[config.mk]
export PLATFORM = ihp-sg13g2
export DESIGN_NAME = d_branch_resolver_flat
export DESIGN_NICKNAME = d
export VERILOG_FILES = /design/src/rtl/d_branch_resolver_if.sv /design/src/rtl/d_branch_resolver.sv /design/src/flat_wrapper.sv
export SDC_FILE = /design/constraint.sdc
export NUM_CORES = 1
export LEC_CHECK = 0
export ABC_AREA = 1
export BUFFER_PORTS_ARGS = -buffer_cell sg13g2_buf_2
export CAP_MARGIN = 20
export CORE_AREA = 35 35 166 169
export DETAILED_ROUTE_END_ITERATION = 7
export DIE_AREA = 0 0 201 204
export PLACE_DENSITY = 0.87
export SLEW_MARGIN = 30
export SYNTH_ARGS = -nofsm -noshare
export SYNTH_HDL_FRONTEND = slang
export SYNTH_SLANG_ARGS = --single-unit
[constraint.sdc]
create_clock -name clk -period 2.9 [get_ports clk]
set_input_delay 0.29 -clock clk [delete_from_list [all_inputs] [get_ports clk]]
set_output_delay 0.29 -clock clk [all_outputs]
set_load 0.02 [all_outputs]
[src/rtl/d_branch_resolver_if.sv]
// rtl/d_branch_resolver_if.sv - D-stage branch resolver signal bundle
// Purpose: groups the D-stage operand/control inputs and the resolution and
//          statistics outputs of d_branch_resolver into one interface.
// Ports (signals):
//   valid_d, stall, br_op, a_d, b_d, pc_d          : driven by the D stage (master)
//   taken, pred_taken, mispredict, mispredict_q,
//   branch_cnt, mispred_cnt                       : driven by the resolver (slave)
interface d_branch_resolver_if #(
   parameter int WIDTH = 32,
   parameter int PC_W  = 32,
   parameter int CNT_W = 32
);
   logic             valid_d;
   logic             stall;
   logic [2:0]       br_op;
   logic [WIDTH-1:0] a_d;
   logic [WIDTH-1:0] b_d;
   logic [PC_W-1:0]  pc_d;
   logic             taken;
   logic             pred_taken;
   logic             mispredict;
   logic             mispredict_q;
   logic [CNT_W-1:0] branch_cnt;
   logic [CNT_W-1:0] mispred_cnt;

   modport master (
      output valid_d, stall, br_op, a_d, b_d, pc_d,
      input  taken, pred_taken, mispredict, mispredict_q, branch_cnt, mispred_cnt
   );

   modport slave (
      input  valid_d, stall, br_op, a_d, b_d, pc_d,
      output taken, pred_taken, mispredict, mispredict_q, branch_cnt, mispred_cnt
   );
endinterface

[src/rtl/d_branch_resolver.sv]
// rtl/d_branch_resolver.sv - D-stage branch resolution with 2-bit predictor table
// Purpose: evaluates beq/bne/blez/bgtz/bltz/bgez on forwarded D-stage operands,
//          looks up a PC-indexed table of 2-bit saturating predictors, flags
//          mispredictions and keeps retired-branch / mispredict counters.
// Ports:
//   clk    : system clock, rising edge
//   reset  : asynchronous reset, active-low
//   bus    : d_branch_resolver_if slave modport
//            in  valid_d, stall, br_op[2:0], a_d, b_d, pc_d
//            out taken, pred_taken, mispredict (combinational)
//            out mispredict_q, branch_cnt, mispred_cnt (registered)
module d_branch_resolver #(
   parameter int WIDTH = 32,
   parameter int PC_W  = 32,
   parameter int IDX_W = 4,
   parameter int CNT_W = 32
) (
   input  logic                  clk,
   input  logic                  reset,
   d_branch_resolver_if.slave    bus
);
   localparam int DEPTH = 2 ** IDX_W;

   localparam logic [2:0] OP_BEQ  = 3'd1;
   localparam logic [2:0] OP_BNE  = 3'd2;
   localparam logic [2:0] OP_BLEZ = 3'd3;
   localparam logic [2:0] OP_BGTZ = 3'd4;
   localparam logic [2:0] OP_BLTZ = 3'd5;
   localparam logic [2:0] OP_BGEZ = 3'd6;

   logic [1:0]       pred_table [DEPTH];
   logic             mispredict_r;
   logic [CNT_W-1:0] branch_cnt_r;
   logic [CNT_W-1:0] mispred_cnt_r;

   logic             live;
   logic             retire;
   logic             cond;
   logic             a_neg;
   logic             a_zero;
   logic [IDX_W-1:0] index;
   logic [1:0]       ctr;
   logic             taken_c;
   logic             pred_c;
   logic             mispredict_c;

   // Ops 0 and 7 are not branches.
   assign live   = bus.valid_d && (bus.br_op != 3'd0) && (bus.br_op != 3'd7);
   assign retire = live && !bus.stall;

   assign a_neg  = bus.a_d[WIDTH-1];
   assign a_zero = (bus.a_d == '0);

   always_comb begin
      cond = 1'b0;
      case (bus.br_op)
         OP_BEQ:  cond = (bus.a_d == bus.b_d);
         OP_BNE:  cond = (bus.a_d != bus.b_d);
         OP_BLEZ: cond = a_neg || a_zero;
         OP_BGTZ: cond = !a_neg && !a_zero;
         OP_BLTZ: cond = a_neg;
         OP_BGEZ: cond = !a_neg;
         default: cond = 1'b0;
      endcase
   end

   // Word-aligned PC: the two LSBs carry no information.
   assign index        = bus.pc_d[IDX_W+1:2];
   assign ctr          = pred_table[index];
   assign taken_c      = live && cond;
   assign pred_c       = live && ctr[1];
   assign mispredict_c = live && (pred_c != taken_c);

   // Table update; the comb read above sees the pre-edge value.
   always_ff @(posedge clk or negedge reset) begin
      if (!reset) begin
         for (int i = 0; i < DEPTH; i++) begin
            pred_table[i] <= 2'b01;
         end
      end else if (retire) begin
         if (taken_c) begin
            if (ctr != 2'b11) pred_table[index] <= ctr + 2'b01;
         end else begin
            if (ctr != 2'b00) pred_table[index] <= ctr - 2'b01;
         end
      end
   end

   always_ff @(posedge clk or negedge reset) begin
      if (!reset) begin
         mispredict_r  <= 1'b0;
         branch_cnt_r  <= '0;
         mispred_cnt_r <= '0;
      end else begin
         mispredict_r <= retire && mispredict_c;
         if (retire) begin
            branch_cnt_r <= branch_cnt_r + 1'b1;
            if (mispredict_c) mispred_cnt_r <= mispred_cnt_r + 1'b1;
         end
      end
   end

   assign bus.taken        = taken_c;
   assign bus.pred_taken   = pred_c;
   assign bus.mispredict   = mispredict_c;
   assign bus.mispredict_q = mispredict_r;
   assign bus.branch_cnt   = branch_cnt_r;
   assign bus.mispred_cnt  = mispred_cnt_r;
endmodule
[src/flat_wrapper.sv]
// flat-port wrapper written by rule: the top's interface ports become plain ports
module d_branch_resolver_flat 
#(
   parameter int WIDTH = 32,
   parameter int PC_W  = 32,
   parameter int IDX_W = 4,
   parameter int CNT_W = 32
)
  (clk, reset, bus_valid_d, bus_stall, bus_br_op, bus_a_d, bus_b_d, bus_pc_d, bus_taken, bus_pred_taken, bus_mispredict, bus_mispredict_q, bus_branch_cnt, bus_mispred_cnt);
  d_branch_resolver_if #(.WIDTH(WIDTH), .PC_W(PC_W), .CNT_W(CNT_W)) bus_i ();
  input  logic clk;
  input  logic reset;
  input wire logic [$bits(bus_i.valid_d)-1:0] bus_valid_d;
  input wire logic [$bits(bus_i.stall)-1:0] bus_stall;
  input wire logic [$bits(bus_i.br_op)-1:0] bus_br_op;
  input wire logic [$bits(bus_i.a_d)-1:0] bus_a_d;
  input wire logic [$bits(bus_i.b_d)-1:0] bus_b_d;
  input wire logic [$bits(bus_i.pc_d)-1:0] bus_pc_d;
  output wire logic [$bits(bus_i.taken)-1:0] bus_taken;
  output wire logic [$bits(bus_i.pred_taken)-1:0] bus_pred_taken;
  output wire logic [$bits(bus_i.mispredict)-1:0] bus_mispredict;
  output wire logic [$bits(bus_i.mispredict_q)-1:0] bus_mispredict_q;
  output wire logic [$bits(bus_i.branch_cnt)-1:0] bus_branch_cnt;
  output wire logic [$bits(bus_i.mispred_cnt)-1:0] bus_mispred_cnt;
  assign bus_i.valid_d = bus_valid_d;
  assign bus_i.stall = bus_stall;
  assign bus_i.br_op = bus_br_op;
  assign bus_i.a_d = bus_a_d;
  assign bus_i.b_d = bus_b_d;
  assign bus_i.pc_d = bus_pc_d;
  assign bus_taken = bus_i.taken;
  assign bus_pred_taken = bus_i.pred_taken;
  assign bus_mispredict = bus_i.mispredict;
  assign bus_mispredict_q = bus_i.mispredict_q;
  assign bus_branch_cnt = bus_i.branch_cnt;
  assign bus_mispred_cnt = bus_i.mispred_cnt;
  d_branch_resolver #(.WIDTH(WIDTH), .PC_W(PC_W), .IDX_W(IDX_W), .CNT_W(CNT_W)) u_core (.clk(clk), .reset(reset), .bus(bus_i));
endmodule
==> reports/results.ini, run 1 <==
[critical_path]
r2r-end = u_core.bus.mispred_cnt[30]$_DFFE_PN0P_
r2r_cells = 15
cp-start-kind = register
worstPathArrival_ps = 2720
critPathSlowestCell = nand4_1
r2r_slack_ps = 400
cp_max_fo = 4
endpoint = u_core.bus.mispred_cnt[30]$_DFFE_PN0P_
critPathCaptureType = register
cp_top_family = simple AND/OR/NAND/NOR gates
crit_start = u_core.bus.mispred_cnt[0]$_DFFE_PN0P_
slowest_delay_ps = 240
cp.depth = 15
critPathKind = register to register
path_cells = nand2_1 -> nor2_1 -> nand4_1 -> nor3_2 -> nand4_1 -> nor3_2 -> nand4_1 -> nor3_2 -> nand3_1 -> nor2_1 -> nand3_1 -> nand2_1 -> nand2_1 -> nand2_1 -> nand2_1
critical_path.most_common_cell = nand2_1
path_buf_inv = 0
r2r-start = u_core.bus.mispred_cnt[0]$_DFFE_PN0P_
crit_required_ps = 3110

[pwr]
power.density_mw_per_mm2 = 289
p_leak_nw = 393
peakVddDrop_v = 0.00419

[routing]
firstDrtPassIters = 5
wire_per_inst_um = 28.6
wl_mm = 23.5
num_vias = 4963
antenna_left = 0
drtIter0Drc = 339
drc = 0
via_per_inst = 6.04

[clocking]
insertion_delay_ps = 330
cts_resized = 0
cts_setup_buffers = 0
clk_pin_slew_ps = 40
clk_path_buf_depth = 2
clock_sinks = 97
clockRootBuffer = buf_4
cts_tree = built
cts_max_level = 4
cts_hold_buf = 0
cts_buffers = 17

[global_route]
use_metal4 = 0.00243
grt_max_degree = 17
grt_util_all_layers = 0.0762
use_metal3 = 0.114
metal2_usage = 0.197
grt_pass1_wl_mm = 34.9
grt_pass1_vias = 4830
overflow = 0
antenna_found_initial = 0
grt.busiest_layer = Metal2

[placed_design]
hpwl_mm = 20.1
gp_congestion = 0.615
io_buffers = 142
dp_slack_ps = 430

[synth]
yosysMostFrequentCell = nand2_1
synth-seq-area-share = 0.495
yosysTopAreaCellShare = 0.495
yosysUniqueCellTypes = 28
synthCells = 627
synth_warnings = 1
synth_area_per_cell_um2 = 15.3
ys.flop_type = dfrbpq_1
yosys-top-cells-count = 132 x nand2_1, 97 x dfrbpq_1, 66 x inv_1
yosysTopAreaCell = dfrbpq_1
synth_top_cells_by_area = dfrbpq_1 49%, nand2_1 10%, xor2_1 6.7%
synth_nets = 730
synthesis.area_mm2 = 0.00960
ys_ff_latch = 97

[sta]
drv_fanout = 1
finalSetupViolCount = 0
min_period_over_period = 0.863
hold_violations = 0
timing.final.max_slew_violations = 0
slew-limit-headroom = 0.850
setup_tns_ps = 0
skew_ps = 6.34
fmax_mhz = 399
worst_pin_slew_ps = 377
rsz0062_at_grt = no
fin_ws_ps = 396
period_minus_slack_ps = 2500

[floorplanning]
io_pins = 171
core_area_mm2 = 0.0168
tap_cells = 0
die_w_um = 201
fp.dieArea_mm2 = 0.0410
rows = 34
die_h_um = 204
start_util = 0.572

[run_status]
run_status = complete, but fails checks
violations = max-fanout violations

[final_layout]
diodes = 0
drive_gt1_frac = 0.219
layout.nets = 912
area_delta_synth_final_pct = 20.0

[job]
cap_violations = 0

[hold_path]
hp-class = input pin to register

-- power by group --
part / internal (mW) / switching, mW / total, mW
Clock: 0.431 / 0.333 / 0.765
Combinational: 0.187 / 0.264 / 0.451
Sequential: 2.02 / 0.0931 / 2.12
-- worst min path at each step --
stage / slack (ps) / start / cells past startpoint / to
floorplan: 270 / u_core.pred_table[19]$_DFFE_PN0P_ / 2 / u_core.pred_table[19]$_DFFE_PN0P_
global placement: 280 / u_core.bus.branch_cnt[31]$_DFFE_PN0P_ / 1 / u_core.bus.branch_cnt[31]$_DFFE_PN0P_
detailed placement: 270 / u_core.bus.branch_cnt[31]$_DFFE_PN0P_ / 1 / u_core.bus.branch_cnt[31]$_DFFE_PN0P_
CTS: 180 / bus_stall / 4 / u_core.bus.branch_cnt[6]$_DFFE_PN0P_
global route: 170 / bus_stall / 4 / u_core.bus.branch_cnt[6]$_DFFE_PN0P_
finish: 190 / bus_stall / 4 / u_core.bus.branch_cnt[6]$_DFFE_PN0P_
-- kinds of logic (layout without fill, tap and decap cells) --
group,count (synthesis),count (layout),synth area share
AO/OA/AOI/OAI,72,72,0.0717
XOR/XNOR,82,82,0.124
buffers and inverters,82,277,0.0514
flip-flops,97,97,0.495
AND/OR/NAND/NOR,294,294,0.258
-- per-stage QoR --
step / total power [mW] / hold slack (ps) / std cells / util / area, µm²
after floorplan: 2.36 / 266 / 627 / - / 9600
after global placement: 2.56 / 276 / 790 / 0.658 / 11000
after detailed placement: 2.59 / 274 / 790 / 0.658 / 11000
after CTS: 3.36 / 178 / 822 / 0.687 / 11500
after global routing: 3.46 / 170 / 822 / 0.687 / 11500
final: 3.33 / 189 / 822 / 0.687 / 11500
-- placed cells by master (no fill, tap or decap), drive strengths merged, types with 2 or more instances in the layout --
master and count:
buf 193, nand2 138, dfrbpq 97, inv 84, nor2 54, xor2 44
xnor2 38, o21ai 37, nand3 37, nor4 18, a21oi 17, a22oi 16
nor3 15, nand4 14, nor2b 8, nand2b 5, a21o 2
-- layout make-up --
cell class / count / area (µm²)
flip-flops and latches: 97 / 4750
multi-input cells: 448 / 4360
fillers: 809 / 5260
repair buffers: 176 / 1540
clock buffers: 17 / 392
clock inverters: 15 / 81.6
inverters: 69 / 399
-- sequential cells by signal, indices dropped and copies added (netlist names) --
register,count
u_core.bus.branch_cnt,32
u_core.pred_table,32
u_core.bus.mispredict_q,1
u_core.bus.mispred_cnt,32
-- worst register-to-register path, stage by stage, from the launching register on --
cell and delay [ps]:
dfrbpq_1 220, nand2_1 120, nor2_1 90, nand4_1 220, nor3_2 170, nand4_1 240
nor3_2 180, nand4_1 210, nor3_2 180, nand3_1 230, nor2_1 200, nand3_1 110
nand2_1 50, nand2_1 50, nand2_1 50, nand2_1 70
-- layer usage --
layer	share of wire	routed length, µm
Metal2	0.54	12700
Metal5	0	0
Metal3	0.42	9750
Metal4	0.042	993
(Power assumes the default switching activity.)
==> run 2, diff against run 1 <==
--- a/config.mk
+++ b/config.mk
@@ -12,6 +12,7 @@
 export DETAILED_ROUTE_END_ITERATION = 7
 export DIE_AREA = 0 0 201 204
 export PLACE_DENSITY = 0.87
+export RECOVER_POWER = 100
 export SLEW_MARGIN = 30
 export SYNTH_ARGS = -nofsm -noshare
 export SYNTH_HDL_FRONTEND = slang
==> run 2 against run 1 <==
Effect of this change:
- the flow still finishes with violations (max-fanout violations)
- utilization decreased by 0.94 points
- global-route usage is the same
- hold slack gained 22 ps
- combinational power fell by 4%
- cell area decreased by 1.4%
- first-iteration DRC count grew 13%
- highest routed layer unchanged
- clock skew is essentially flat
- largest power group unchanged
==> reports/results.ini, run 2 (synthesis results as in run 1) <==
[floorplanning]
rows = 34  ; unchanged
die_w_um = 201  ; unchanged
start_util = 0.572  ; unchanged
fp.dieArea_mm2 = 0.0410  ; unchanged
core_area_mm2 = 0.0168  ; unchanged
die_h_um = 204  ; unchanged
io_pins = 171  ; unchanged
tap_cells = 0  ; unchanged

[critical_path]
crit_required_ps = 3120  ; about the same
cp_max_fo = 5  ; +1
path_cells = nand2_1 -> nor2_1 -> nand2_1 -> nor2b_1 -> nand2_1 -> nor2b_1 -> nand2_1 -> nor3_1 -> nand2_2 -> nor2b_2 -> nand2_2 -> nor3_2 -> nand4_1 -> nor3_2 -> nand3_1 -> nor2_1 -> nand2_2 -> nand2_2
cp-start-kind = register
crit_start = u_core.bus.branch_cnt[0]$_DFFE_PN0P_
critPathCaptureType = register
critPathSlowestCell = nand4_1
worstPathArrival_ps = 2760  ; +40 ps
cp_top_family = simple AND/OR/NAND/NOR gates
slowest_delay_ps = 310  ; +70 ps
path_buf_inv = 0  ; unchanged
r2r-start = u_core.bus.branch_cnt[0]$_DFFE_PN0P_
critPathKind = register to register

[global_route]
antenna_found_initial = 0  ; unchanged
overflow = 0  ; unchanged
grt_util_all_layers = 0.0762  ; unchanged
grt_pass1_wl_mm = 34.9  ; unchanged
grt_pass1_vias = 4830  ; unchanged
grt_max_degree = 17  ; unchanged

[run_status]
run_status = complete, but fails checks
violations = max-fanout violations

[routing]
drc = 0  ; unchanged
num_vias = 4972  ; +0.18%
firstDrtPassIters = 5  ; unchanged
antenna_left = 0  ; unchanged
via_per_inst = 6.05  ; +0.18%
wl_mm = 23.5  ; +0.10%
wire_per_inst_um = 28.6  ; +0.10%
drtIter0Drc = 382  ; +13%

[sta]
rsz0062_at_grt = no
skew_ps = 6.21  ; -0.126 ps
worst_pin_slew_ps = 424  ; +47.9 ps
hold_slack_ps = 210  ; +21.6 ps
finalSetupViolCount = 0  ; unchanged
slew-limit-headroom = 0.831  ; -0.0191
fmax_mhz = 394  ; -1.4%
timing.final.max_slew_violations = 0  ; unchanged
hold_violations = 0  ; unchanged
min_period_over_period = 0.875  ; +0.0119
drv_fanout = 1  ; unchanged
setup_tns_ps = 0  ; unchanged
period_minus_slack_ps = 2540  ; +34.4 ps

[final_layout]
area_delta_synth_final_pct = 18.3
layout.cells.most_common = nand2_1
diodes = 0  ; unchanged
layout.nets = 912  ; unchanged
multiInputGateArea_mm2 = 0.00433  ; -0.58%
seq_area_mm2 = 0.00475  ; unchanged
final_cell_mix = 134 x nand2_1, 106 x buf_1, 97 x dfrbpq_1, 81 x inv_1, 70 x buf_2
stdcell_count = 822  ; unchanged
fillCellCount = 845  ; +4.4%
drive_gt1_frac = 0.123  ; -0.0961

[job]
cap_violations = 0  ; unchanged

[clocking]
cts_max_level = 4  ; unchanged
clockRootBuffer = buf_4
clk_path_buf_depth = 2  ; unchanged
clk_pin_slew_ps = 40  ; about the same
cts_hold_buf = 0  ; unchanged
insertion_delay_ps = 340  ; about the same
cts_tree = built
cts_buffers = 17  ; unchanged
cts_resized = 0  ; unchanged
clock_sinks = 97  ; unchanged
cts_setup_buffers = 0  ; unchanged

[placed_design]
gp_congestion = 0.615  ; unchanged
hpwl_mm = 20.1  ; unchanged
io_buffers = 142  ; unchanged
placed_cells = 790  ; unchanged

[pwr]
p_leak_nw = 393  ; about the same
power.density_mw_per_mm2 = 292  ; +0.96%
peakVddDrop_v = 0.00599  ; +43%

[hold_path]
min-delay-start = bus_stall
hp-class = input pin to register

[run 2: worst register-to-register path, stage delays in order, from the launching register on]
cell and delay [ps]:
dfrbpq_1 240, nand2_1 70, nor2_1 120, nand2_1 100, nor2b_1 70, nand2_1 100, nor2b_1 120, nand2_1 120
nor3_1 230, nand2_2 110, nor2b_2 80, nand2_2 90, nor3_2 170, nand4_1 310, nor3_2 160, nand3_1 150
nor2_1 120, nand2_2 60, nand2_2 30
[run 2: final timing paths]
| path | end | slack (ps) | cells after the start |
|---|---|---|---|
| worst min-delay path | u_core.bus.branch_cnt[6]$_DFFE_PN0P_ | 210 | 4 |
| worst min register to register | u_core.pred_table[10]$_DFFE_PN1P_ | 290 | 2 |
| worst max-delay path | u_core.bus.branch_cnt[29]$_DFFE_PN0P_ | 360 | 18 |
| min in group asynchronous | u_core.pred_table[21]$_DFFE_PN0P_ | 290 | 1 |
| worst max register to register | u_core.bus.branch_cnt[29]$_DFFE_PN0P_ | 360 | 18 |
| max in group asynchronous | u_core.bus.branch_cnt[31]$_DFFE_PN0P_ | 1830 | 4 |
[run 2: per-stage QoR]
step / instance area [µm²] / setup WS [ps] / utilization / power, mW
2_1_floorplan: 9600 / 818 / - / 2.36
3_3_place_gp: 11000 / 506 / 0.658 / 2.56
3_5_place_dp: 11000 / 430 / 0.658 / 2.59
4_1_cts: 11500 / 407 / 0.687 / 3.36
5_1_grt: 11400 / 81.4 / 0.677 / 3.44
6_report: 11400 / 362 / 0.677 / 3.32
[run 2: cell type report]
type | count | area share
repair buffers | 176 | 0.124
flip-flops and latches | 97 | 0.418
inverters | 69 | 0.0351
multi-input cells | 448 | 0.381
clock buffers | 17 | 0.0345
clock inverters | 15 | 0.00719
[run 2: power by group]
group | internal [mW] | switching [mW]
Sequential | 2.02 | 0.0935
Combinational | 0.167 | 0.266
Clock | 0.432 | 0.336
[run 2: layer usage]
layer	wire (µm)	vias up	GRT usage
Metal2	12800	2293	0.197
Metal1	-	2503	-
Metal4	883	0	0.00243
Metal3	9820	176	0.114
Metal5	0	-	0
==> run 3, diff against run 2 <==
--- a/config.mk
+++ b/config.mk
@@ -9,9 +9,11 @@
 export BUFFER_PORTS_ARGS = -buffer_cell sg13g2_buf_2
 export CAP_MARGIN = 20
 export CORE_AREA = 35 35 166 169
+export CTS_CLUSTER_DIAMETER = 200
 export DETAILED_ROUTE_END_ITERATION = 7
 export DIE_AREA = 0 0 201 204
-export PLACE_DENSITY = 0.87
+export GPL_TIMING_DRIVEN = 0
+export PLACE_DENSITY = 0.92
 export RECOVER_POWER = 100
 export SLEW_MARGIN = 30
 export SYNTH_ARGS = -nofsm -noshare
==> run 3 against run 2 <==
Effect of this change:
- the run still ends with max-fanout violations unresolved
- via count rose by 1.7%
- flip-flop and latch count unchanged
- largest cell class unchanged
- clock-buffer cell count did not move
- utilization increased by 0.41 points
- highest routed layer unchanged
- first-iteration DRC count grew 14%
- combinational power rose by 1%
==> reports/results.ini, run 3 (synthesis results as in run 1) <==
[run_status]
run_status = complete, but fails checks
violations = max-fanout violations

[critical_path]
critPathSlowestCell = nor2_1
cp.depth = 19  ; +1
worstPathArrival_ps = 2790  ; +30 ps
cp-start-kind = input pin
critical_path.most_common_cell = nand2_2
critPathCaptureType = register
cp_top_family = simple AND/OR/NAND/NOR gates
critPathKind = input pin to register
slowest_delay_ps = 320  ; about the same
crit_required_ps = 3120  ; about the same
r2r_cells = 15  ; -3
path_buf_inv = 2  ; +2
cp_max_fo = 8  ; +3
path_cells = buf_1 -> inv_1 -> nand3_1 -> nand3_1 -> nor2_1 -> nand2_1 -> nor2b_1 -> nand2_1 -> nor3_2 -> nand2_2 -> nor2b_2 -> nand2_2 -> nor3_2 -> nand4_1 -> nor3_2 -> nand3_1 -> nor2_1 -> nand2_2 -> nand2_2

[routing]
drc = 0  ; unchanged
antenna_left = 0  ; unchanged
firstDrtPassIters = 4  ; -1
num_vias = 5057  ; +1.7%
wl_metal3_mm = 10.1  ; +3.2%
wl_metal2_mm = 13.1  ; +2.6%
wire_per_inst_um = 29.3  ; +2.4%
wl_metal4_mm = 1.06  ; +19%
via_per_inst = 6.09  ; +0.61%
drtIter0Drc = 436  ; +14%
wl_mm = 24.3  ; +3.5%

[global_route]
grt_pass1_vias = 4967  ; +2.8%
antenna_found_initial = 0  ; unchanged
grt_util_all_layers = 0.0779  ; +0.00163
overflow = 0  ; unchanged
grt_pass1_wl_mm = 35.8  ; +2.7%
grt_max_degree = 17  ; unchanged

[hold_path]
hp-class = input pin to register
min_path_cells = 3  ; -1

[floorplanning]
die_h_um = 204  ; unchanged
fp.dieArea_mm2 = 0.0410  ; unchanged
core_area_mm2 = 0.0168  ; unchanged
rows = 34  ; unchanged
die_w_um = 201  ; unchanged
tap_cells = 0  ; unchanged
io_pins = 171  ; unchanged
start_util = 0.572  ; unchanged

[clocking]
cts_tree = built
cts_buffers = 17  ; unchanged
cts_setup_buffers = 0  ; unchanged
cts_hold_buf = 0  ; unchanged
insertion_delay_ps = 330  ; about the same
cts_max_level = 4  ; unchanged
cts_resized = 0  ; unchanged
clk_path_buf_depth = 2  ; unchanged
clk_pin_slew_ps = 40  ; about the same
clock_sinks = 97  ; unchanged
clockRootBuffer = buf_4

[final_layout]
drive_gt1_frac = 0.123  ; -0.000127
layout.nets = 921  ; +0.99%
diodes = 0  ; unchanged
fillCellCount = 820  ; -3.0%
fin_area_mm2 = 0.0114  ; +0.61%
final_cell_mix = 134 x nand2_1, 114 x buf_1, 97 x dfrbpq_1, 82 x inv_1, 71 x buf_2
area_delta_synth_final_pct = 19.0
layout.cells.most_common = nand2_1

[placed_design]
dp_slack_ps = 190  ; -240 ps
place_area_mm2 = 0.0111  ; +0.57%
hpwl_mm = 20.5  ; +2.0%
gp_congestion = 0.618  ; +0.55%
io_buffers = 142  ; unchanged

[sta]
min_period_over_period = 0.885  ; +0.00997
hold_slack_ps = 248  ; +37.8 ps
drv_fanout = 1  ; unchanged
fmax_mhz = 390  ; -1.1%
fin_ws_ps = 333  ; -28.9 ps
skew_ps = 4.65  ; -1.56 ps
finalSetupViolCount = 0  ; unchanged
period_minus_slack_ps = 2570  ; +28.9 ps
slew-limit-headroom = 0.840  ; +0.00918
setup_tns_ps = 0  ; unchanged
worst_pin_slew_ps = 401  ; -23.0 ps
hold_violations = 0  ; unchanged
rsz0062_at_grt = no
timing.final.max_slew_violations = 0  ; unchanged

[pwr]
power.switching_mw = 0.705  ; +1.4%
power.internal_mw = 2.62  ; about the same
switching_share = 0.212  ; +0.00218
p_leak_nw = 397  ; +1.0%
pwr-share-clk = 0.234  ; +0.003
peakVddDrop_v = 0.00500  ; -16%
power.density_mw_per_mm2 = 291  ; -0.26%
p_seq_frac = 0.634  ; -0.004
pwr-share-comb = 0.132  ; about the same

[job]
cap_violations = 0  ; unchanged

[run 3: cell types whose count changed in the layout (fill, tap and decap cells not counted)]
cell,previous run,this run
inv_4,2,1
buf_2,70,71
inv_1,81,82
buf_1,106,114
nor3_1,9,8
nor3_2,6,7
[run 3: final timing paths]
path	end	startpoint	slack [ps]
worst max-delay path	u_core.bus.branch_cnt[29]$_DFFE_PN0P_	bus_br_op[0]	330
worst min-delay path	u_core.bus.branch_cnt[0]$_DFFE_PN0P_	bus_stall	250
worst max register to register	u_core.bus.mispred_cnt[29]$_DFFE_PN0P_	u_core.bus.mispred_cnt[0]$_DFFE_PN0P_	400
worst min register to register	u_core.pred_table[26]$_DFFE_PN1P_	u_core.pred_table[26]$_DFFE_PN1P_	290
max in group asynchronous	u_core.bus.branch_cnt[19]$_DFFE_PN0P_	reset	1870
min in group asynchronous	u_core.bus.mispred_cnt[17]$_DFFE_PN0P_	reset	430
[run 3: metal layers]
metal,vias up,part of all wire,track usage
Metal1,2524,-,-
Metal2,2344,0.54,0.203
Metal3,189,0.42,0.115
Metal4,0,0.043,0.00190
Metal5,-,0,0
[run 3: area by class of cell]
class,instances,area (µm²),share of cell area
buffer,13,94.3,0.00825
clock buffer,17,392,0.0343
clock inverter,15,81.6,0.00714
inverter,69,394,0.0344
multi-input combinational,448,4340,0.380
sequential,97,4750,0.416
timing repair buffer,172,1380,0.120
[run 3: power groups by stage]
stage	logic [mW]	clock network (mW)	registers [mW]
after floorplan	0.200	0	2.16
after global placement	0.433	0	2.12
after detailed placement	0.464	0	2.13
after CTS	0.467	0.792	2.11
after global routing	0.488	0.836	2.12
final	0.439	0.779	2.11
[run 3: worst register-to-register path: cells and delay by family (launching register included)]
| kind | cells | stage delay, ps |
|---|---|---|
| flops | 1 | 210 |
| simple gates | 15 | 2180 |
[run 3: metrics by stage]
stage               utilization  power (mW)  std cells
global route              0.681        3.45        831
finish                    0.681        3.33        831
floorplan                     -        2.36        627
CTS                       0.690        3.37        831
detailed placement        0.662        2.59        799
global placement          0.649        2.56        769
